$ cat src/rtl/irq_cond_pkg.sv
// irq_cond_pkg: shared constants for the interrupt conditioner.
// Config select codes, the "no interrupt" ID and filter counter sizing.
package irq_cond_pkg;

   localparam logic [1:0] CFG_SEL_MODE = 2'd0;
   localparam logic [1:0] CFG_SEL_POL  = 2'd1;
   localparam logic [1:0] CFG_SEL_EN   = 2'd2;
   localparam logic [1:0] CFG_SEL_OVF  = 2'd3;

   localparam int NUM_IRQ_MAX = 32;

   localparam logic [5:0] ID_NONE = 6'h3F;

   // Counter only has to reach filt_cycles-1 before the toggle.
   function automatic int filt_w(input int filt_cycles);
      return (filt_cycles < 2) ? 1 : $clog2(filt_cycles);
   endfunction

endpackage

$ cat src/rtl/irq_line_filter.sv
// irq_line_filter: one line's synchroniser, polarity XOR and glitch filter.
// Ports: clk, reset (sync, active-high), raw (async in), pol, filt (out).
module irq_line_filter
   import irq_cond_pkg::*;
#(
   parameter int SYNC_STAGES = 2,
   parameter int FILT_CYCLES = 3
) (
   input  logic clk,
   input  logic reset,
   input  logic raw,
   input  logic pol,
   output logic filt
);

   localparam int CW = filt_w(FILT_CYCLES);

   logic [SYNC_STAGES-1:0] sync_q;
   logic [SYNC_STAGES-1:0] sync_d;
   logic                   asrt;

   always_comb begin
      sync_d = {sync_q[SYNC_STAGES-2:0], raw};
   end

   always_ff @(posedge clk) begin
      if (reset) sync_q <= '0;
      else       sync_q <= sync_d;
   end

   assign asrt = sync_q[SYNC_STAGES-1] ^ pol;

   if (FILT_CYCLES == 0) begin : g_bypass
      logic filt_q;
      logic filt_d;

      always_comb begin
         filt_d = asrt;
      end

      always_ff @(posedge clk) begin
         if (reset) filt_q <= 1'b0;
         else       filt_q <= filt_d;
      end

      assign filt = filt_q;
   end else begin : g_filt
      localparam logic [CW-1:0] CNT_LAST = CW'(FILT_CYCLES - 1);

      logic [CW-1:0] cnt_q;
      logic [CW-1:0] cnt_d;
      logic          filt_q;
      logic          filt_d;

      // Count consecutive disagreements; toggle on the last one.
      always_comb begin
         filt_d = filt_q;
         cnt_d  = '0;
         if (asrt != filt_q) begin
            if (cnt_q == CNT_LAST) filt_d = ~filt_q;
            else                   cnt_d  = cnt_q + 1'b1;
         end
      end

      always_ff @(posedge clk) begin
         if (reset) begin
            cnt_q  <= '0;
            filt_q <= 1'b0;
         end else begin
            cnt_q  <= cnt_d;
            filt_q <= filt_d;
         end
      end

      assign filt = filt_q;
   end

endmodule

$ cat src/rtl/irq_conditioner.sv
// irq_conditioner: conditions raw interrupt lines for the PIC irq bus.
// Ports: clk, reset, irq_raw, cfg_we/sel/wdata, int_ack, ack_id,
//        irq (to PIC), pend (status), ovf (sticky edge overflow).
module irq_conditioner
   import irq_cond_pkg::*;
#(
   parameter int NUM_IRQ     = 32,
   parameter int SYNC_STAGES = 2,
   parameter int FILT_CYCLES = 3
) (
   input  logic               clk,
   input  logic               reset,
   input  logic [NUM_IRQ-1:0] irq_raw,
   input  logic               cfg_we,
   input  logic [1:0]         cfg_sel,
   input  logic [31:0]        cfg_wdata,
   input  logic               int_ack,
   input  logic [5:0]         ack_id,
   output logic [NUM_IRQ-1:0] irq,
   output logic [NUM_IRQ-1:0] pend,
   output logic [NUM_IRQ-1:0] ovf
);

   logic [NUM_IRQ-1:0] filt;
   logic [NUM_IRQ-1:0] prev_q;
   logic [NUM_IRQ-1:0] mode_q, mode_d;
   logic [NUM_IRQ-1:0] pol_q, pol_d;
   logic [NUM_IRQ-1:0] en_q, en_d;
   logic [NUM_IRQ-1:0] pend_q, pend_d;
   logic [NUM_IRQ-1:0] ovf_q, ovf_d;
   logic [NUM_IRQ-1:0] ovf_w1c;
   logic [NUM_IRQ-1:0] rise;
   logic [NUM_IRQ-1:0] ack_vec;
   logic [NUM_IRQ-1:0] mode_chg;
   logic [NUM_IRQ-1:0] ovf_set;
   logic [NUM_IRQ-1:0] edge_p;

   for (genvar g = 0; g < NUM_IRQ; g++) begin : g_line
      irq_line_filter #(
         .SYNC_STAGES (SYNC_STAGES),
         .FILT_CYCLES (FILT_CYCLES)
      ) u_filt (
         .clk   (clk),
         .reset (reset),
         .raw   (irq_raw[g]),
         .pol   (pol_q[g]),
         .filt  (filt[g])
      );
   end

   always_comb begin
      mode_d  = mode_q;
      pol_d   = pol_q;
      en_d    = en_q;
      ovf_w1c = '0;
      if (cfg_we) begin
         unique case (cfg_sel)
            CFG_SEL_MODE: mode_d  = cfg_wdata[NUM_IRQ-1:0];
            CFG_SEL_POL:  pol_d   = cfg_wdata[NUM_IRQ-1:0];
            CFG_SEL_EN:   en_d    = cfg_wdata[NUM_IRQ-1:0];
            CFG_SEL_OVF:  ovf_w1c = cfg_wdata[NUM_IRQ-1:0];
         endcase
      end

      // IDs at or above NUM_IRQ never match any line.
      for (int i = 0; i < NUM_IRQ; i++)
         ack_vec[i] = int_ack && (ack_id == 6'(i));

      rise     = filt & ~prev_q;
      mode_chg = mode_d ^ mode_q;

      // Set beats a coinciding ack.
      edge_p = rise | (pend_q & ~ack_vec);
      pend_d = (mode_q & edge_p) | (~mode_q & filt);

      // Lines changing mode: edge starts empty, level reloads.
      pend_d = (pend_d & ~mode_chg)
             | (mode_chg & ~mode_d & filt);
      pend_d = pend_d & en_q;

      ovf_set = rise & pend_q & ~ack_vec
              & mode_q & en_q & ~mode_chg;
      ovf_d   = (ovf_q & ~ovf_w1c) | ovf_set;
   end

   always_ff @(posedge clk) begin
      if (reset) begin
         prev_q <= '0;
         mode_q <= '0;
         pol_q  <= '0;
         en_q   <= '0;
         pend_q <= '0;
         ovf_q  <= '0;
      end else begin
         prev_q <= filt;
         mode_q <= mode_d;
         pol_q  <= pol_d;
         en_q   <= en_d;
         pend_q <= pend_d;
         ovf_q  <= ovf_d;
      end
   end

   assign irq  = pend_q & en_q;
   assign pend = pend_q;
   assign ovf  = ovf_q;

endmodule

$ cat config.mk
export PLATFORM = ihp-sg13g2
export DESIGN_NAME = irq_conditioner
export DESIGN_NICKNAME = d
export VERILOG_FILES = /design/src/rtl/irq_cond_pkg.sv /design/src/rtl/irq_line_filter.sv /design/src/rtl/irq_conditioner.sv
export SDC_FILE = /design/constraint.sdc
export NUM_CORES = 1
export LEC_CHECK = 0
export ABC_AREA = 1
export BUFFER_PORTS_ARGS = -buffer_cell sg13g2_buf_2
export CAP_MARGIN = 0
export CELL_PAD_IN_SITES_DETAIL_PLACEMENT = 1
export CELL_PAD_IN_SITES_GLOBAL_PLACEMENT = 1
export CORE_UTILIZATION = 47
export DETAILED_ROUTE_END_ITERATION = 16
export GPL_ROUTABILITY_DRIVEN = 0
export PLACE_DENSITY = 0.85
export SLEW_MARGIN = 20
export SYNTH_ARGS = -nofsm -noshare
export SYNTH_HDL_FRONTEND = slang
export SYNTH_SLANG_ARGS = --single-unit
$ cat constraint.sdc
create_clock -name clk -period 1.15 [get_ports clk]
set_clock_uncertainty 0.05 [all_clocks]
set_input_delay 0.115 -clock clk [delete_from_list [all_inputs] [get_ports clk]]
set_output_delay 0.115 -clock clk [all_outputs]
set_load 0.02 [all_outputs]
==> key figures <==
Status
  • Status: finished clean

Drt
  • Vias/cell: approximately 5.3
  • WL Metal2: roughly 37 mm
  • Residual DRC: 0
  • Routed wire length: approximately 65 mm
  • Drt first-iter violations: 634
  • Drt wl/cell: 26.31 um
  • Metal4 routed WL: roughly 2 mm
  • Routed Antenna Nets: 0
  • DR vias: roughly 13,000
  • DR pass1 iterations: 4
  • Wire length on Metal3: around 26 mm

Place
  • Port Buf Inserts: 171
  • Dpl cells: approximately 2,300
  • Placement Cell Area: ~34,000 um^2
  • HPWL after DPL: ~50 mm

Job
  • Max_cap viols: 0

CTS
  • Reg clk slew, reported paths: 0.03 ns
  • Worst-Skew Late Latency: about 0.32 ns
  • Post-CTS Resized: 0
  • Setup Buffers After CTS: 0
  • Clock sinks: ~350
  • CTS Buffer Depth: 3
  • CTS HTree Levels: 3
  • CTS tree: done
  • Num CTS Buffers: between 50 and 60
  • Root Driver: buf_8

Critical path
  • Worst path top cell family by delay: flip-flops
  • CP Cell Sequence: nand2_1, inv_1, buf_2
  • CP Capture Type: output pin
  • Worst path max stage delay: roughly 0.23 ns
  • CP Class: register to output pin
  • Critical path launch point type: register
  • Crit-path max FO: 3
  • Reg2Reg Setup Slack: ~0.22 ns
  • Slowest CP cell: dfrbpq_1
  • CP Data Required Time: 0.99 ns
  • Worst Path Buf+Inv: 2
  • Critical path arrival: 0.89 ns

Synthesis
  • Area share of the largest cell type after synthesis: 59.87%
  • Synth area leader: dfrbpq_1
  • Avg Inst Size Synth: about 17 um^2
  • Top cells by count, synth: dfrbpq_1 (352), nand2_1 (283), inv_1 (197)
  • Total number of yosys warnings: 1
  • Synth top area cells: dfrbpq_1 (60%), nand2_1 (7.1%), a21oi_1 (4.9%)
  • Ys flop type: dfrbpq_1
  • Most frequent cell after synthesis: dfrbpq_1
  • Synth cell types: 26
  • Post-Syn Area: around 29,000 um^2
  • Cells after synthesis: about 1,700
  • Post-synthesis sequential area ratio: between 50% and 60%
  • Yosys reg bits: around 350

GRT
  • Largest net degree at the start of global routing: 9
  • GRT Util Overall: a little over a tenth
  • Global-route wire length before repair: about 100 mm
  • Antenna violations before repair: 0
  • Vias in the first global route: approximately 14,000
  • Overflow after GRT: 0

Timing
  • Final Hold Vio Count: 0
  • Crit share post-route: between 90% and 100%
  • Max-fanout violation count: 0
  • Setup violators final: 0
  • Setup TNS: 0 ns
  • Min cycle time layout: between 1 and 1.5 ns
  • Slew Viols, Final: 0
  • Fmax: between 900 and 1000 MHz
  • RSZ-0062 raised after global routing: no
  • Worst slew pin tran: approximately 0.27 ns
  • Slew margin rel.: 89.28%

Floorplanning
  • Tapcells: 0
  • CORE AREA: 60,740 um^2
  • Die extent in x: about 280 um
  • Row count: between 60 and 70
  • Initial Util: between 40% and 50%
  • Num ports: between 150 and 200
  • Die H: about 280 um
  • Die Area: 79,840 um^2

Cells and area
  • Area occupied by multi-input gates: around 10000 um^2
  • Fin nets: about 2,500
  • Final instance area: roughly 37,000 um^2
  • Reg area: roughly 17,000 um^2
  • Fin cells: between 2,000 and 2,500
  • P&R area growth vs syn: 29.29%
  • Fillcell total: around 4,000
  • Ant diodes: 0
  • Final Util: 61.31%
  • Share of cells above drive strength 1: 13.54%

Pwr
  • LEAKAGE: approximately 1400 nW
  • Pwr dens: between 700 and 800 nW/um^2
  • Tot Pwr: between 20 and 30 mW
  • Peak supply drop: 24.07 mV

Min path
  • Hold crit path type: input pin to register
[cell families after synthesis]
group	synth area share (%)
AOI/OAI and AO/OA	9.984
xor gates and xnor gates	3.225
buffers and inverters	6.110
DFF	59.87
other	0.02520
and+or+nand+nor	20.79
[cells in the final DEF (no fill, tap or decap), types with 81 or more instances in the layout]
| cell type | count |
|---|---|
| nor2b_1 | 115 |
| a21oi_1 | 154 |
| nand3_1 | 86 |
| inv_1 | 197 |
| nand2_1 | 283 |
| dfrbpq_1 | 352 |
| tiehi | 352 |
| buf_2 | 199 |
| buf_1 | 81 |
| o21ai_1 | 147 |
| nor2_1 | 166 |
[final timing paths]
kind	start	cells after the start	to
hold reg to reg	g_line[22].u_filt.g_filt.cnt_q[0]	1	g_line[22].u_filt.g_filt.cnt_q[0]
hold / removal	reset	3	ovf[28]
setup / recovery	pend[20]	3	irq[20]
setup reg to reg	g_line[10].u_filt.sync_q[1]	4	g_line[10].u_filt.g_filt.cnt_q[1]
[registers in the layout, summed over array words and instances (netlist names)]
name and cells:
g_line.u_filt.sync_q 64, prev_q 32, en_q 32, ovf 32, g_line.u_filt.g_filt.cnt_q 64, g_line.u_filt.filt 32, pend 32, mode_q 32
pol_q 32
[through the flow]
step           worst slack, ns  hold WS, ns
2_1_floorplan           0.2124       0.1551
3_3_place_gp          -0.06134       0.1894
3_5_place_dp           -0.1750       0.1933
4_1_cts                0.07857      0.03902
5_1_grt                0.03035      0.03299
6_report               0.09851      0.06096
[timing repair]
action                                  4_1_cts  5_1_grt
endpoints found under the setup margin        0        0
hold endpoints to repair                     93        0
hold buffers                                 64        0
[cell type report]
class	count	share of cell area, %
Sequential cell	352	46.30
Multi-Input combinational cell	1118	26.29
Timing Repair Buffer	381	11.20
Tie cell	352	6.860
Clock buffer	57	6.417
Inverter	199	2.928
[layer usage]
layer   vias to the layer above  global-route usage, %  share of wire, %
Metal1                     6902                      -                 -
Metal2                     5882                  27.54                57
Metal3                      185                  15.40                40
Metal4                        4                 0.7748               3.0
Metal5                        -                      0             0.039
[worst min-delay path, stage by stage]
cell,delay [ns]
buf_2,0.09
buf_4,0.14
a21oi_1,0.04
[report_power, final]
group	total, mW	switching [mW]	internal [mW]
sequential	17.2	0.132	17.0
combinational	1.37	0.811	0.562
clock	10.1	3.53	6.60
Note: power is estimated with default switching activity, not from simulation.
